File: src/rtl/iiitb_gc_pkg.sv
// iiitb_gc_pkg: shared types, constants and helpers for the gray-counter receiver.
//   gc_state_t       : receiver FSM state encoding (INIT, RUN, PEND)
//   GC_WIDTH_DEFAULT : default gray/binary bus width
//   GC_SYNC_MIN      : minimum (and default) synchronizer depth
//   GC_MAX_WIDTH     : widest bus gray2bin handles
//   gray2bin()       : gray to binary conversion
package iiitb_gc_pkg;

  localparam int unsigned GC_WIDTH_DEFAULT = 8;
  localparam int unsigned GC_SYNC_MIN      = 2;
  localparam int unsigned GC_MAX_WIDTH     = 32;

  typedef enum logic [1:0] {
    INIT,
    RUN,
    PEND
  } gc_state_t;

  // Works on a zero-extended operand: leading zero gray bits leave the low
  // binary bits unchanged, so callers cast their narrower bus in and out.
  function automatic logic [GC_MAX_WIDTH-1:0] gray2bin(input logic [GC_MAX_WIDTH-1:0] g);
    logic [GC_MAX_WIDTH-1:0] b;
    b = '0;
    b[GC_MAX_WIDTH-1] = g[GC_MAX_WIDTH-1];
    for (int unsigned i = 1; i < GC_MAX_WIDTH; i++) begin
      b[GC_MAX_WIDTH-1-i] = b[GC_MAX_WIDTH-i] ^ g[GC_MAX_WIDTH-1-i];
    end
    return b;
  endfunction

endpackage

File: src/rtl/iiitb_gc_rx_if.sv
// iiitb_gc_rx_if: event handshake bundle from the gray receiver to its consumer.
//   evt_valid  : event pending (producer)
//   evt_ready  : consumer accepts the event (consumer)
//   evt_bin    : binary value carried by the event (producer)
//   evt_delta  : step since the last accepted value, mod 2^WIDTH (producer)
//   evt_merged : more than one change folded into this event (producer)
interface iiitb_gc_rx_if #(
  parameter int unsigned WIDTH = iiitb_gc_pkg::GC_WIDTH_DEFAULT
);

  logic             evt_valid;
  logic             evt_ready;
  logic [WIDTH-1:0] evt_bin;
  logic [WIDTH-1:0] evt_delta;
  logic             evt_merged;

  modport master (
    output evt_valid,
    output evt_bin,
    output evt_delta,
    output evt_merged,
    input  evt_ready
  );

  modport slave (
    input  evt_valid,
    input  evt_bin,
    input  evt_delta,
    input  evt_merged,
    output evt_ready
  );

endinterface

File: src/rtl/iiitb_gc_sync.sv
// iiitb_gc_sync: WIDTH-bit x SYNC_STAGES flop chain bringing an asynchronous
// gray bus into the clk domain. Async active-low reset clears every stage.
//   clk    : sampling clock
//   reset  : asynchronous active-low reset
//   d_async: asynchronous input bus
//   q_sync : synchronized output (last stage)
module iiitb_gc_sync
  import iiitb_gc_pkg::*;
#(
  parameter int unsigned WIDTH       = GC_WIDTH_DEFAULT,
  parameter int unsigned SYNC_STAGES = GC_SYNC_MIN
) (
  input  logic             clk,
  input  logic             reset,
  input  logic [WIDTH-1:0] d_async,
  output logic [WIDTH-1:0] q_sync
);

  logic [WIDTH-1:0] r_stage [SYNC_STAGES];

  always_ff @(posedge clk or negedge reset) begin
    if (!reset) begin
      for (int unsigned i = 0; i < SYNC_STAGES; i++) begin
        r_stage[i] <= '0;
      end
    end else begin
      r_stage[0] <= d_async;
      for (int unsigned i = 1; i < SYNC_STAGES; i++) begin
        r_stage[i] <= r_stage[i-1];
      end
    end
  end

  assign q_sync = r_stage[SYNC_STAGES-1];

endmodule

File: src/rtl/iiitb_gc_rx.sv
// iiitb_gc_rx: gray-counter receiver. Synchronizes gray_in, converts it to
// binary and reports each change as a handshaked event with value and step.
// Changes arriving while an event waits for acceptance merge into it.
//   clk       : rising-edge clock
//   reset     : asynchronous active-low reset
//   enable    : event generation enable (synchronizer always runs)
//   gray_in   : asynchronous gray count, WIDTH bits
//   bin_count : registered binary of the synchronized gray value
//   step_err  : one-cycle pulse on a multi-bit gray step
//   evt       : event handshake (iiitb_gc_rx_if master)
// Build option: define IIITB_GC_RX_STEP_CHECK_EN to include the gray step
// checker; otherwise step_err is tied low.
// WIDTH must not exceed GC_MAX_WIDTH; SYNC_STAGES legal range is 2..4.
module iiitb_gc_rx
  import iiitb_gc_pkg::*;
#(
  parameter int unsigned WIDTH       = GC_WIDTH_DEFAULT,
  parameter int unsigned SYNC_STAGES = GC_SYNC_MIN
) (
  input  logic              clk,
  input  logic              reset,
  input  logic              enable,
  input  logic [WIDTH-1:0]  gray_in,
  output logic [WIDTH-1:0]  bin_count,
  output logic              step_err,
  iiitb_gc_rx_if.master     evt
);

  logic [WIDTH-1:0] w_gs;
  logic [WIDTH-1:0] w_bin;

  gc_state_t        r_state;
  logic [WIDTH-1:0] r_bin_count;
  logic [WIDTH-1:0] r_last_acc;
  logic [WIDTH-1:0] r_evt_bin;
  logic [WIDTH-1:0] r_evt_delta;
  logic             r_evt_merged;
  logic             r_evt_valid;

  iiitb_gc_sync #(
    .WIDTH       (WIDTH),
    .SYNC_STAGES (SYNC_STAGES)
  ) u_sync (
    .clk     (clk),
    .reset   (reset),
    .d_async (gray_in),
    .q_sync  (w_gs)
  );

  assign w_bin = WIDTH'(gray2bin(GC_MAX_WIDTH'(w_gs)));

  always_ff @(posedge clk or negedge reset) begin
    if (!reset) begin
      r_state      <= INIT;
      r_bin_count  <= '0;
      r_last_acc   <= '0;
      r_evt_bin    <= '0;
      r_evt_delta  <= '0;
      r_evt_merged <= 1'b0;
      r_evt_valid  <= 1'b0;
    end else begin
      r_bin_count <= w_bin;
      case (r_state)
        INIT: begin
          r_last_acc <= r_bin_count;
          r_state    <= RUN;
        end
        RUN: begin
          if (enable && (r_bin_count != r_last_acc)) begin
            r_evt_bin    <= r_bin_count;
            r_evt_delta  <= r_bin_count - r_last_acc;
            r_evt_merged <= 1'b0;
            r_evt_valid  <= 1'b1;
            r_state      <= PEND;
          end
        end
        PEND: begin
          // Accept wins over a same-cycle change; RUN picks that change up
          // next cycle because last_acc then differs from bin_count.
          if (evt.evt_ready) begin
            r_last_acc  <= r_evt_bin;
            r_evt_valid <= 1'b0;
            r_state     <= RUN;
          end else if (enable && (r_bin_count != r_evt_bin)) begin
            r_evt_bin    <= r_bin_count;
            r_evt_delta  <= r_bin_count - r_last_acc;
            r_evt_merged <= 1'b1;
          end
        end
        default: r_state <= INIT;
      endcase
    end
  end

  assign bin_count      = r_bin_count;
  assign evt.evt_valid  = r_evt_valid;
  assign evt.evt_bin    = r_evt_bin;
  assign evt.evt_delta  = r_evt_delta;
  assign evt.evt_merged = r_evt_merged;

`ifdef IIITB_GC_RX_STEP_CHECK_EN
  logic [WIDTH-1:0] r_g_prev;
  logic             r_step_err;
  logic [WIDTH-1:0] w_gdiff;

  assign w_gdiff = w_gs ^ r_g_prev;

  // Registered from the same g_s that feeds bin_count, so the pulse lines
  // up with the bin_count update.
  always_ff @(posedge clk or negedge reset) begin
    if (!reset) begin
      r_g_prev   <= '0;
      r_step_err <= 1'b0;
    end else begin
      r_g_prev   <= w_gs;
      r_step_err <= ($countones(w_gdiff) > 1);
    end
  end

  assign step_err = r_step_err;
`else
  assign step_err = 1'b0;
`endif

endmodule

File: src/flat_wrapper.sv
// flat-port wrapper written by rule: the top's interface ports become plain ports
module iiitb_gc_rx_flat import iiitb_gc_pkg::*;
#(
  parameter int unsigned WIDTH       = GC_WIDTH_DEFAULT,
  parameter int unsigned SYNC_STAGES = GC_SYNC_MIN
)
  (clk, reset, enable, gray_in, bin_count, step_err, evt_evt_valid, evt_evt_bin, evt_evt_delta, evt_evt_merged, evt_evt_ready);
  iiitb_gc_rx_if #(.WIDTH(WIDTH)) evt_i ();
  input  logic clk;
  input  logic reset;
  input  logic enable;
  input  logic [WIDTH-1:0] gray_in;
  output logic [WIDTH-1:0] bin_count;
  output logic step_err;
  output wire logic [$bits(evt_i.evt_valid)-1:0] evt_evt_valid;
  output wire logic [$bits(evt_i.evt_bin)-1:0] evt_evt_bin;
  output wire logic [$bits(evt_i.evt_delta)-1:0] evt_evt_delta;
  output wire logic [$bits(evt_i.evt_merged)-1:0] evt_evt_merged;
  input wire logic [$bits(evt_i.evt_ready)-1:0] evt_evt_ready;
  assign evt_evt_valid = evt_i.evt_valid;
  assign evt_evt_bin = evt_i.evt_bin;
  assign evt_evt_delta = evt_i.evt_delta;
  assign evt_evt_merged = evt_i.evt_merged;
  assign evt_i.evt_ready = evt_evt_ready;
  iiitb_gc_rx #(.WIDTH(WIDTH), .SYNC_STAGES(SYNC_STAGES)) u_core (.clk(clk), .reset(reset), .enable(enable), .gray_in(gray_in), .bin_count(bin_count), .step_err(step_err), .evt(evt_i));
endmodule
File: config.mk
export PLATFORM = asap7
export DESIGN_NAME = iiitb_gc_rx_flat
export DESIGN_NICKNAME = d
export VERILOG_FILES = /design/src/rtl/iiitb_gc_pkg.sv /design/src/rtl/iiitb_gc_rx_if.sv /design/src/rtl/iiitb_gc_sync.sv /design/src/rtl/iiitb_gc_rx.sv /design/src/flat_wrapper.sv
export SDC_FILE = /design/constraint.sdc
export NUM_CORES = 1
export LEC_CHECK = 0
export ABC_AREA = 1
export BUFFER_PORTS_ARGS = -buffer_cell BUFx2_ASAP7_75t_R
export CORE_MARGIN = 2
export CORE_UTILIZATION = 53
export CORNER = BC
export CTS_CLUSTER_DIAMETER = 25
export DETAILED_ROUTE_END_ITERATION = 10
export PLACE_DENSITY = 0.78
export SYNTH_ARGS = -nofsm -noshare
export SYNTH_HDL_FRONTEND = slang
export SYNTH_SLANG_ARGS = --single-unit
File: constraint.sdc
# times in ps, capacitances in fF
create_clock -name clk -period 200 [get_ports clk]
set_input_delay 20 -clock clk [delete_from_list [all_inputs] [get_ports clk]]
set_output_delay 20 -clock clk [all_outputs]
set_load 0.5 [all_outputs]
After elaboration in Yosys (flattened, before gate mapping):

Cells that the tools add are included.

* add/sub/neg operators: 1
* equality and inequality tests: 8
* multiplexer cells: 20
* bitwise gates (word level): 7
* reduce and logical (&&, ||, !) cells: 9

Operator list (count)
* $mux W8: 7
* $pmux W8 S2: 3
* $ne A8 B8 Y1: 2
* $sub A8 B8 Y8: 1
* $xor A1 B1 Y1: 7
* $pmux W2 S3: 1
* $mux W1: 5
* $mux W2: 2
* $ne A2 B1 Y1 const B: 2
* $ne A2 B2 Y1 const B: 2
* $pmux W1 S2: 2
* $reduce_and A2 Y1: 2
* $reduce_and A4 Y1: 1
* $reduce_bool A2 Y1: 2
* $reduce_and A3 Y1: 1
* $eq A2 B1 Y1 const B: 1
* $eq A2 B2 Y1 const B: 1
* $logic_and A1 B1 Y1: 2
* $logic_not A2 Y1: 1

* bits in registers: 52
* output and inout bits: 27
* logic and storage cells: 54

Depth between registers and ports, before layout:

Gate-level depths: netlist of run 1.

* depth in word-level cells: 7
* mapped depth: 11
* gate-level depth less buffers: 10

By module:

Synthesis of run 1 repeated with hierarchy kept, for this count alone.

* cells, all modules: 291
* area total of the unflattened synthesis: 42.034 sq um

By module, submodules not included
* iiitb_gc_rx: instances 1, cells each 250, area each 34.176 sq um
* iiitb_gc_sync: instances 1, cells each 41, area each 7.859 sq um

Worst setup path before layout of run 1:

Ideal clock, no wire load.

* kind: reg2reg
* start: register u_core.r_bin_count[3] (netlist: u_core.bin_count[3])
* end: register u_core.r_evt_bin[3] (netlist: u_core.evt.evt_bin[3])
* setup time: 15.4 ps
* arrival: 196.5 ps
* required time: 184.6 ps
* path slack: -11.9 ps
* cell stages (with the launch flop): 10
* buffers on the path: 2
* period minus slack after synthesis: 211.9 ps
* cells stage by stage: DFFASRHQNx1 -> INVx5 -> NOR2x2 -> NOR2x2 -> AND4x1 -> AOI21x1 -> AO21x1 -> BUFx6f -> BUFx4f -> OAI21x1

* longest elaborated chain between the ends: 4

RTL lines
* start: declaration: line iiitb_gc_rx.sv:33 `logic [WIDTH-1:0] r_bin_count;`
* start signal: assignment: line iiitb_gc_rx.sv:62 `r_bin_count <= w_bin;`
* $ne A8 B8 Y1, on equally long branches: line iiitb_gc_rx.sv:84, iiitb_gc_rx.sv:69
* $logic_and A1 B1 Y1, on equally long branches: line iiitb_gc_rx.sv:84, iiitb_gc_rx.sv:69
* $ne A2 B1 Y1 (no line)
* $reduce_and A4 Y1 (no line)
* end signal: assignment: line iiitb_gc_rx.sv:70 `r_evt_bin <= r_bin_count;`
* end signal: assignment: line iiitb_gc_rx.sv:85 `r_evt_bin <= r_bin_count;`
* end: declaration: line iiitb_gc_rx.sv:35 `logic [WIDTH-1:0] r_evt_bin;`

Several ways; a longest one is shown, not always the timed one. The select of a mux whose other input is x is not followed.
A chain may end at the register's enable or synchronous reset.

Worst setup path after layout of run 1:

* start: register u_core.r_bin_count[4] (netlist: u_core.bin_count[4])
* end: register u_core.r_evt_bin[6] (netlist: u_core.evt.evt_bin[6])

* longest elaborated chain between the ends: 4

RTL lines (line)
* $ne A8 B8 Y1, on equally long branches: iiitb_gc_rx.sv:84, iiitb_gc_rx.sv:69
* $logic_and A1 B1 Y1, on equally long branches: iiitb_gc_rx.sv:84, iiitb_gc_rx.sv:69
* $ne A2 B1 Y1 (no line)
* $reduce_and A4 Y1 (no line) *

Mark *: on every way between the ends. The rest lies on a longest branch, timed or not.

==> results.yml, run 1 <==
worst_setup_path:
  crit_type: "reg -> reg"
  rr_worst_depth: 7
  cp_max_fo: 14
  cp_data_arrival_time_ps: 243
  critPathLaunchType: "flip-flop"
  crit_required_ps: 230
  end_kind: "flip-flop"
placed_design:
  io_buffers: 37
  dp_hpwl_um: 548
  dpl_cell_area_um2: 50.8
  place.gp.congestion: 0.575
  dp_cells: 456
power_and_ir_drop:
  p_per_area_mw_per_mm2: 36600
  p_switching_uw: 800
  p_seq_frac: 0.307
  combPwrFrac: 0.586
  peakVddDrop_v: 0.00869
  p_leak_nw: 26.6
  p_int_mw: 1.18
  p_total_mw: 1.98
  p_clk_frac: 0.107
  switching_share: 0.404
routing:
  dr.pass1.iters: 2
  drt-total-wl_um: 697
  drt_iter0_markers: 35
  vias: 2730
  antenna_left: 0
  vias_per_cell: 5.53
  wl_per_cell_um: 1.41
  drc: 0
final_layout:
  fin_nets: 442
  drive_above_1_share: 0.374
  insertedDiodeCount: 0
  seqCellArea_um2: 19.7
  finalNonFillerCells: 494
  syn_to_final_growth_pct: 29.2
  final_util: 0.711
  fillers: 385
  final_cell_area_um2: 54.1
  multi_input_area_um2: 18.5
clock_tree:
  cts_root_buf: "BUFx2"
  path_clk_slew_ps: 37
  cts.sinks: 52
  cts_buffer_depth: 2
  htree_levels: 2
  clock_latency_ps: 44
  cts_tree: "done"
  cts_buffers: 5
floorplanning:
  coreArea_um2: 76.0
  initial_core_util: 0.551
  die_x_um: 12.9
  core.rowCount: 32
  dieHeight_um: 12.9
  ios: 39
  die_area_um2: 166
global_routing:
  grt_pass1_vias: 2697
  grt_usage: 0.0545
  grt.overflow.total: 0
  grt_max_degree: 53
  grt_pass1_wl_um: 1200
hold_path:
  holdPathStages: 5
  hp-class: "in -> reg"
synthesis:
  ys_seq_elements: 52
  netlist_area_um2: 41.9
  synthDistinctLibCells: 27
  syn_area_per_cell_um2: 0.150
  yosys_warnings: 1
  syn_inst: 279
  ys_seq_area_frac: 0.471
  async_reset_ff_frac: 1.00
  ys.flop_type: "DFFASRHQNx1"
sta:
  rsz0062_at_grt: "true"
  finClkSkew_ps: 5.07
  relSlewSlack: 0.577
  finalSetupViolCount: 17
  hold_violations: 0
  tightest_slew_ps: 135
  max_freq_ghz: 4.70
  fin_crit_sh: 1.06
  min_period_ps: 213
  slew_viol_final: 0
  post-route-worst-setup-slack_ps: -12.8
flow_run:
  cap_violations: 0
outcome:
  violations: "negative setup slack"
  outcome: "finished, violations left"
[cells in the final DEF (no fill, tap or decap), types with 2 or more instances in the layout]
| cell | Yosys | routed |
|---|---|---|
| INVx5 | 1 | 3 |
| AND3x1 | 3 | 3 |
| OA21x2 | 4 | 4 |
| BUFx3 | 0 | 34 |
| NAND2x1 | 16 | 12 |
| OAI21x1 | 27 | 27 |
| INVx4 | 2 | 2 |
| XNOR2x2 | 13 | 13 |
| AND4x1 | 3 | 3 |
| DFFASRHQNx1 | 52 | 52 |
| INVx2 | 1 | 2 |
| NOR2x1 | 21 | 21 |
| TIEHIx1 | 1 | 52 |
| NOR2x2 | 6 | 6 |
| AOI21x1 | 19 | 19 |
| INVx1 | 56 | 55 |
| AND2x2 | 3 | 3 |
| AOI211x1 | 6 | 6 |
| NAND2x2 | 11 | 15 |
| XOR2x2 | 6 | 6 |
| BUFx2 | 4 | 68 |
| AO21x1 | 17 | 16 |
[flip-flops by register name, indices dropped and copies added, names as in the netlist]
name / cells
u_core.evt.evt_valid: 1
u_core.u_sync.r_stage: 8
u_core.evt.evt_delta: 8
u_core.evt.evt_merged: 1
u_core.evt.evt_bin: 8
u_core.bin_count: 8
u_core.r_state: 2
u_core.u_sync.q_sync: 8
u_core.r_last_acc: 8
[final timing paths]
check | slack, ps | start | to
worst max-delay path | -13 | u_core.bin_count[4] | u_core.evt.evt_bin[6]
max in group asynchronous | 153 | reset | u_core.u_sync.q_sync[1]
worst max register to register | -13 | u_core.bin_count[4] | u_core.evt.evt_bin[6]
worst min register to register | 29 | u_core.u_sync.r_stage[11] | u_core.u_sync.q_sync[3]
worst min-delay path | 4 | enable | u_core.r_state[0]
min in group asynchronous | 4 | reset | u_core.r_state[1]
[synthesized netlist by cell type (4+ instances only)]
library cell / number / area, µm²
AOI211x1: 6 / 1.05
XOR2x2: 6 / 0.962
NOR2x2: 6 / 0.875
AO21x1: 17 / 1.49
BUFx2: 4 / 0.292
DFFASRHQNx1: 52 / 19.7
NAND2x1: 16 / 1.40
XNOR2x2: 13 / 2.08
OA21x2: 4 / 0.408
OAI21x1: 27 / 3.15
NOR2x1: 21 / 1.84
INVx1: 56 / 2.45
AOI21x1: 19 / 2.22
NAND2x2: 11 / 1.60
[worst max-delay path, stage by stage, from the launching register on]
cell,delay [ps]
DFFASRHQNx1,60
BUFx3,20
XNOR2x2,21
AND4x1,23
AOI21x1,11
AO21x2,27
BUFx12f,19
OAI21x1,12
[layout make-up]
| type | instances | share of cell area |
|---|---|---|
| clock inverters | 2 | 0.00377 |
| multi-input cells | 157 | 0.341 |
| flip-flops and latches | 52 | 0.364 |
| tie cells | 53 | 0.0428 |
| repair buffers | 100 | 0.151 |
| well taps | 64 | 0.0345 |
| clock buffers | 6 | 0.0110 |
| inverters | 60 | 0.0517 |
[per-stage QoR]
stage          hold WS (ps)  TNS [ps]  worst slack [ps]
2_1_floorplan          3.10     -94.9             -7.24
5_1_grt                3.49      -274             -18.7
4_1_cts               0.342      -149             -11.5
6_report               3.85      -153             -12.8
3_5_place_dp           21.1      -127             -9.91
3_3_place_gp           21.1     -53.6             -4.52
[cell families after synthesis]
family	share of synthesized area
fa+ha+maj	0.00487
simple gates	0.159
compound gates	0.198
buf+inv	0.0923
xor+xnor	0.0728
other cells	0.00209
flops	0.471
[layer usage]
| metal | up-vias | GRT usage | wire length [µm] |
|---|---|---|---|
| M1 | 1101 | - | - |
| M2 | 1490 | 0.102 | 226 |
| M3 | 114 | 0.130 | 396 |
| M4 | 25 | 0.0182 | 58 |
| M5 | 0 | 0.0105 | 17 |
| M6 | 0 | 0 | 0 |
| M7 | - | 0 | 0 |
[power by group through the flow]
stage | sequential [mW] | clock [mW] | combinational, mW
4_1_cts | 0.609 | 0.214 | 1.17
3_3_place_gp | 0.618 | 0 | 1.12
3_5_place_dp | 0.620 | 0 | 1.13
6_report | 0.608 | 0.212 | 1.16
5_1_grt | 0.616 | 0.222 | 1.22
2_1_floorplan | 0.639 | 0 | 0.868
[repair_timing]
| action | CTS | global route |
|---|---|---|
| gates cloned | 1 | 0 |
| hold buffers | 25 | 1 |
| hold endpoints to repair | 10 | 13 |
| endpoints found under the setup margin | 18 | 19 |
| setup buffers | 3 | 0 |
| pin swaps | 8 | 2 |
| gates resized for setup | 6 | 0 |
No activity file was read; power rests on OpenSTA's default activity.
==> inputs of run 2 (changes only) <==
--- a/config.mk
+++ b/config.mk
@@ -5,14 +5,13 @@
 export SDC_FILE = /design/constraint.sdc
 export NUM_CORES = 1
 export LEC_CHECK = 0
-export ABC_AREA = 1
 export BUFFER_PORTS_ARGS = -buffer_cell BUFx2_ASAP7_75t_R
 export CORE_MARGIN = 2
-export CORE_UTILIZATION = 53
+export CORE_UTILIZATION = 52
 export CORNER = BC
 export CTS_CLUSTER_DIAMETER = 25
 export DETAILED_ROUTE_END_ITERATION = 10
-export PLACE_DENSITY = 0.78
+export PLACE_DENSITY = 0.77
 export SYNTH_ARGS = -nofsm -noshare
 export SYNTH_HDL_FRONTEND = slang
 export SYNTH_SLANG_ARGS = --single-unit
==> run 2 against run 1 <==
Against the previous run: the flow finishes with violations (negative hold slack, negative setup slack); power up 7.8%; cell count down 7.3%; register-to-register slack worse by 16 ps; die area decreased by 6.5%; critical path type unchanged.
==> results.yml, run 2 <==
synthesis:
  ys_seq_elements: 52
  synth_top_area_cell: "DFFASRHQNx1"
  ys_seq_area_frac: 0.530
  synth_area_leaders: "DFFASRHQNx1 (53%), XOR2x2 (7.8%), INVx1 (5.1%)"
  syn_area_per_cell_um2: 0.160
  netlist_area_um2: 37.2
  synth_top_area_frac: 0.530
  async_reset_ff_frac: 1.00
  synthTopCellsByCount: "DFFASRHQNx1 (52), INVx1 (43), XOR2x2 (18)"
  synth_most_common_cell: "DFFASRHQNx1"
  ys.flop_type: "DFFASRHQNx1"
  syn_inst: 233
  synthDistinctLibCells: 29
  yosys_warnings: 1
worst_setup_path:
  r2r-start: "u_core.bin_count[0]"
  cp_data_arrival_time_ps: 258
  rr_worst_depth: 8
  timing.rr.end: "u_core.evt.evt_delta[7]"
  critPathLaunchType: "flip-flop"
  crit_type: "reg -> reg"
  end_kind: "flip-flop"
  rrSetupSlack_ps: -29
  slowest_stage: "DFFASRHQNx1"
  cp_max_fo: 6
  crit_chain: "BUFx3 > XOR2x2 > OR4x1 > OA211x2 > AND2x4 > OR2x6 > OA21x2 > AOI22x1"
  cpPeakStageDelay_ps: 57
  crit_required_ps: 229
outcome:
  outcome: "finished, violations left"
  violations: "negative hold slack, negative setup slack"
global_routing:
  grt.overflow.total: 0
  grt_pass1_wl_um: 1190
  grt_usage: 0.0600
  grt_max_degree: 33
  grt_pass1_vias: 2485
sta:
  finalSetupViolCount: 20
  timing.setup.tns_ps: -431
  finClkSkew_ps: 5.32
  min_period_ps: 229
  slew_viol_final: 0
  whs_ps: -1.64
  relSlewSlack: 0.668
  post-route-worst-setup-slack_ps: -28.9
  tightest_slew_ps: 106
  rsz0062_at_grt: "true"
  fin_crit_sh: 1.14
  hold_violations: 5
  max_freq_ghz: 4.37
routing:
  antenna_left: 0
  vias_per_cell: 5.90
  vias: 2701
  drc: 0
  dr.pass1.iters: 2
  drt-total-wl_um: 757
  wl_per_cell_um: 1.65
  drt_iter0_markers: 36
power_and_ir_drop:
  p_leak_nw: 27.2
  p_per_area_mw_per_mm2: 41700
  peakVddDrop_v: 0.00987
clock_tree:
  cts.sinks: 52
  cts_buffers: 5
  cts_tree: "done"
  htree_levels: 2
  path_clk_slew_ps: 35
  cts_root_buf: "BUFx2"
  clock_latency_ps: 43
  cts_buffer_depth: 2
final_layout:
  insertedDiodeCount: 0
  syn_to_final_growth_pct: 37.4
  multi_input_area_um2: 15.6
  drive_above_1_share: 0.472
  final_cell_mix: "BUFx2 (68), DFFASRHQNx1 (52), TIEHIx1 (52)"
  fillers: 326
  seqCellArea_um2: 19.7
  fin_nets: 411
  final_common_cell: "BUFx2"
floorplanning:
  ios: 39
  initial_core_util: 0.549
  coreArea_um2: 67.8
  core.rowCount: 30
  dieHeight_um: 12.5
  die_x_um: 12.5
  die_area_um2: 155
hold_path:
  hp-class: "in -> async"
placed_design:
  io_buffers: 37
  dp_hpwl_um: 566
  place.gp.congestion: 0.585
flow_run:
  cap_violations: 0
[run 2: changes by cell type after synthesis, sizes merged, moves of 6 or more]
cell	previous run	this run
NOR2	27	2
OA21	4	14
OAI21	27	0
AND2	3	12
XOR2	6	19
NAND2	27	6
INV	60	43
MAJ	0	6
OR3	0	11
AOI21	19	2
[run 2: how the worst max path moves through the flow]
stage	endpoint	from	cells after the start
floorplan	u_core.evt.evt_delta[6]	u_core.r_last_acc[0]	9
global placement	u_core.evt.evt_delta[6]	u_core.bin_count[1]	8
detailed placement	u_core.evt.evt_delta[6]	u_core.bin_count[1]	8
CTS	u_core.bin_count[0]	u_core.u_sync.q_sync[7]	7
global route	u_core.evt.evt_delta[7]	u_core.bin_count[0]	8
finish	u_core.evt.evt_delta[7]	u_core.bin_count[0]	8
[run 2: where the power goes]
| group | switching (mW) | internal [mW] |
|---|---|---|
| combinational | 0.522 | 0.815 |
| clock | 0.123 | 0.0404 |
| sequential | 0.0928 | 0.542 |
| total | 0.738 | 1.40 |
[run 2: timing repair]
item                                   in CTS  in global routing
endpoints found under the hold margin      40                  0
gates resized for setup                     8                  6
hold buffers                               26                  0
gates cloned                                2                  1
setup buffers                               2                  8
pin swaps                                   5                  9
setup endpoints to repair                  19                 20
[run 2: per-stage QoR]
stage	cells	power [mW]	utilization	cell area, µm²	setup slack, ps
final	458	2.14	0.755	51.2	-28.9
after global routing	458	2.21	0.755	51.2	-33.7
after CTS	450	2.09	0.740	50.2	-24.9
after detailed placement	413	1.89	0.695	47.1	-23.0
after global placement	413	1.88	0.695	47.1	-21.4
after floorplan	284	1.53	-	39.8	-21.3
[run 2: cells by family (layout without fill, tap and decap cells)]
family | Yosys count | after routing | synth area share
AOI/OAI and AO/OA | 46 | 46 | 0.134
xor gates and xnor gates | 31 | 31 | 0.135
adders and majority gates | 7 | 7 | 0.0266
buffers and inverters | 50 | 163 | 0.0642
DFF | 52 | 52 | 0.530
other | 2 | 53 | 0.00235
and+or+nand+nor | 45 | 46 | 0.108
[run 2: area by class of cell]
class | instances | share of cell area
tap | 60 | 0.0342
clock inverter | 2 | 0.00285
inverter | 43 | 0.0370
timing repair buffer | 113 | 0.183
clock buffer | 5 | 0.00712
sequential | 52 | 0.385
tie | 53 | 0.0453
multi-input combinational | 130 | 0.306
[run 2: routing by layer]
layer  global-route usage  vias up  routed length [µm]
M1                      -     1012                   -
M6                      0        0                   0
M3                  0.132      186                 404
M4                 0.0237       24                  93
M7                      0        -                   0
M2                  0.123     1479                 242
M5                 0.0112        0                  16
[run 2: critical path, delay by kind of cell, from the launching register on]
family,cells,cell delay [ps]
flops,1,57
simple gates,3,69
buf+inv,1,19
compound gates,3,49
xor+xnor,1,20
==> inputs of run 3 (changes only) <==
--- a/config.mk
+++ b/config.mk
@@ -5,13 +5,14 @@
 export SDC_FILE = /design/constraint.sdc
 export NUM_CORES = 1
 export LEC_CHECK = 0
+export ABC_AREA = 1
 export BUFFER_PORTS_ARGS = -buffer_cell BUFx2_ASAP7_75t_R
-export CORE_MARGIN = 2
-export CORE_UTILIZATION = 52
+export CORE_MARGIN = 0.75
+export CORE_UTILIZATION = 53
 export CORNER = BC
 export CTS_CLUSTER_DIAMETER = 25
 export DETAILED_ROUTE_END_ITERATION = 10
-export PLACE_DENSITY = 0.77
+export PLACE_DENSITY = 0.78
 export SYNTH_ARGS = -nofsm -noshare
 export SYNTH_HDL_FRONTEND = slang
 export SYNTH_SLANG_ARGS = --single-unit
==> run 3 against run 2 <==
Against the previous run: the run ends with negative setup slack unresolved; sequential power is 4.1% lower; worst hold slack better by 7.0 ps; maximum frequency is 11% higher; sequential share of layout area is 2.3 points lower; worst setup slack better by 23 ps; cell count is 8.5% higher; non-clock buffer count is 9 lower; register-to-register slack better by 23 ps; first-iteration DRC count is 2.8% higher; clock power hardly changed; largest cell class unchanged.
==> results.yml, run 3 (synthesized netlist as in run 1, its figures left out) <==
outcome:
  outcome: "finished, violations left"
  violations: "negative setup slack"
sta:
  finClkSkew_ps: 5.23
  post-route-worst-setup-slack_ps: -6.08
  max_freq_ghz: 4.85
  rsz0062_at_grt: "true"
  finalSetupViolCount: 17
  slew_viol_final: 0
  relSlewSlack: 0.759
  fin_crit_sh: 1.03
  min_period_ps: 206
  timing.setup.tns_ps: -55.7
  tightest_slew_ps: 77.2
  hold_violations: 0
floorplanning:
  dieHeight_um: 10.4
  die_x_um: 10.4
  coreArea_um2: 76.5
  initial_core_util: 0.547
  core.rowCount: 32
  ios: 39
  die_area_um2: 108
routing:
  wl_per_cell_um: 1.33
  drt_iter0_markers: 37
  dr.pass1.iters: 4
  wl_m2_um: 226
  vias_per_cell: 5.59
  drt-total-wl_um: 661
  dr_wl_m4_um: 42
  drc: 0
  m3_length_um: 374
  vias: 2780
  antenna_left: 0
placed_design:
  dp_cells: 456
  dp_hpwl_um: 513
  place_ws_ps: -9.55
  dpl_cell_area_um2: 50.9
  io_buffers: 37
  place.gp.congestion: 0.573
worst_setup_path:
  critPathLaunchType: "flip-flop"
  cp_data_arrival_time_ps: 234
  timing.rr.end: "u_core.evt.evt_bin[4]"
  cpLargestDelayFamily: "simple AND/OR/NAND/NOR gates"
  rrSetupSlack_ps: -6
  slowest_stage: "DFFASRHQNx1"
  rr_worst_depth: 8
  crit_chain: "NAND2x1 > NAND2x2 > NOR2x1 > AND3x1 > AOI21x1 > AO21x2 > BUFx10 > OAI21x1"
  crit_type: "reg -> reg"
  crit_required_ps: 228
  path_buf_inv: 1
  cpPeakStageDelay_ps: 60
  r2r-start: "u_core.bin_count[4]"
  cp_max_fo: 10
  end_kind: "flip-flop"
final_layout:
  fillers: 407
  insertedDiodeCount: 0
  final_cell_area_um2: 54.4
  drive_above_1_share: 0.383
  fin_nets: 446
  multi_input_area_um2: 18.6
  syn_to_final_growth_pct: 29.9
  final_cell_mix: "BUFx2 (70), INVx1 (55), DFFASRHQNx1 (52), TIEHIx1 (52), BUFx3 (34)"
  finalNonFillerCells: 497
  seqCellArea_um2: 19.7
  final_common_cell: "BUFx2"
global_routing:
  grt_pass1_vias: 2846
  grt.overflow.total: 0
  grt_max_degree: 26
  grt_usage: 0.0837
  grt_pass1_wl_um: 1200
clock_tree:
  cts_buffers: 5
  cts_buffer_depth: 2
  clock_latency_ps: 43
  htree_levels: 2
  path_clk_slew_ps: 32
  cts_root_buf: "BUFx2"
  cts_tree: "done"
  cts.sinks: 52
power_and_ir_drop:
  p_leak_nw: 26.8
  p_per_area_mw_per_mm2: 35700
  p_total_mw: 1.94
  peakVddDrop_v: 0.00907
flow_run:
  cap_violations: 0
hold_path:
  hp-class: "in -> async"
-- run 3: cell types whose count changed in the layout (fill, tap and decap cells not counted), moves of 6 or more --
cell / before / now
OAI21x1: 0 / 27
NOR2x1: 1 / 19
AOI21x1: 2 / 19
NAND2x2: 1 / 15
INVx1: 42 / 55
XOR2x2: 18 / 6
OR3x1: 11 / 0
OA21x2: 14 / 4
BUFx3: 43 / 34
NAND2x1: 5 / 12
MAJx2: 6 / 0
NOR2x2: 2 / 8
-- run 3: what timing repair did --
action                                  4_1_cts  5_1_grt
endpoints found under the setup margin       17       19
cloned                                        1        0
gates resized for setup                       9        0
endpoints found under the hold margin        37        0
pin swaps                                     8        5
hold buffers                                 28        0
setup buffers                                 2        3
-- run 3: how the worst max path moves through the flow --
| stage | startpoint | to | cells past startpoint |
|---|---|---|---|
| finish | u_core.bin_count[4] | u_core.evt.evt_bin[4] | 8 |
| detailed placement | u_core.bin_count[4] | u_core.evt.evt_bin[5] | 9 |
| global placement | u_core.bin_count[4] | u_core.evt.evt_bin[4] | 9 |
| floorplan | u_core.bin_count[4] | u_core.evt.evt_delta[7] | 11 |
| global route | u_core.bin_count[4] | u_core.evt.evt_delta[7] | 9 |
| CTS | u_core.bin_count[4] | u_core.evt.evt_delta[7] | 9 |
-- run 3: final cells by class --
| class | count | share of cell area |
|---|---|---|
| inverters | 60 | 0.0515 |
| well taps | 64 | 0.0343 |
| tie cells | 53 | 0.0426 |
| repair buffers | 104 | 0.158 |
| clock inverters | 2 | 0.00268 |
| clock buffers | 5 | 0.00670 |
| multi-input cells | 157 | 0.341 |
| flip-flops and latches | 52 | 0.362 |
-- run 3: layer usage --
metal | part of all wire | track usage
M7 | 0 | 0
M2 | 0.34 | 0.169
M6 | 0 | 0
M4 | 0.064 | 0.0220
M3 | 0.57 | 0.191
M5 | 0.027 | 0.0198
-- run 3: where the power goes --
group | total [mW] | switching (mW) | leakage (nW) | internal (mW)
Clock | 0.161 | 0.121 | 0.315 | 0.0404
Combinational | 1.17 | 0.583 | 20.3 | 0.588
Sequential | 0.609 | 0.0889 | 6.11 | 0.520
-- run 3: worst reg2reg max path: stages, from the launching register on --
cell	delay (ps)
DFFASRHQNx1	60
NAND2x1	23
NAND2x2	9
NOR2x1	9
AND3x1	20
AOI21x1	10
AO21x2	26
BUFx10	24
OAI21x1	14
-- run 3: metrics by stage --
| step | utilization | hold WS, ps |
|---|---|---|
| 3_3_place_gp | 0.665 | 21.0 |
| 3_5_place_dp | 0.665 | 21.1 |
| 6_report | 0.711 | 5.34 |
| 4_1_cts | 0.708 | 5.18 |
| 5_1_grt | 0.711 | 2.58 |
| 2_1_floorplan | - | 3.10 |
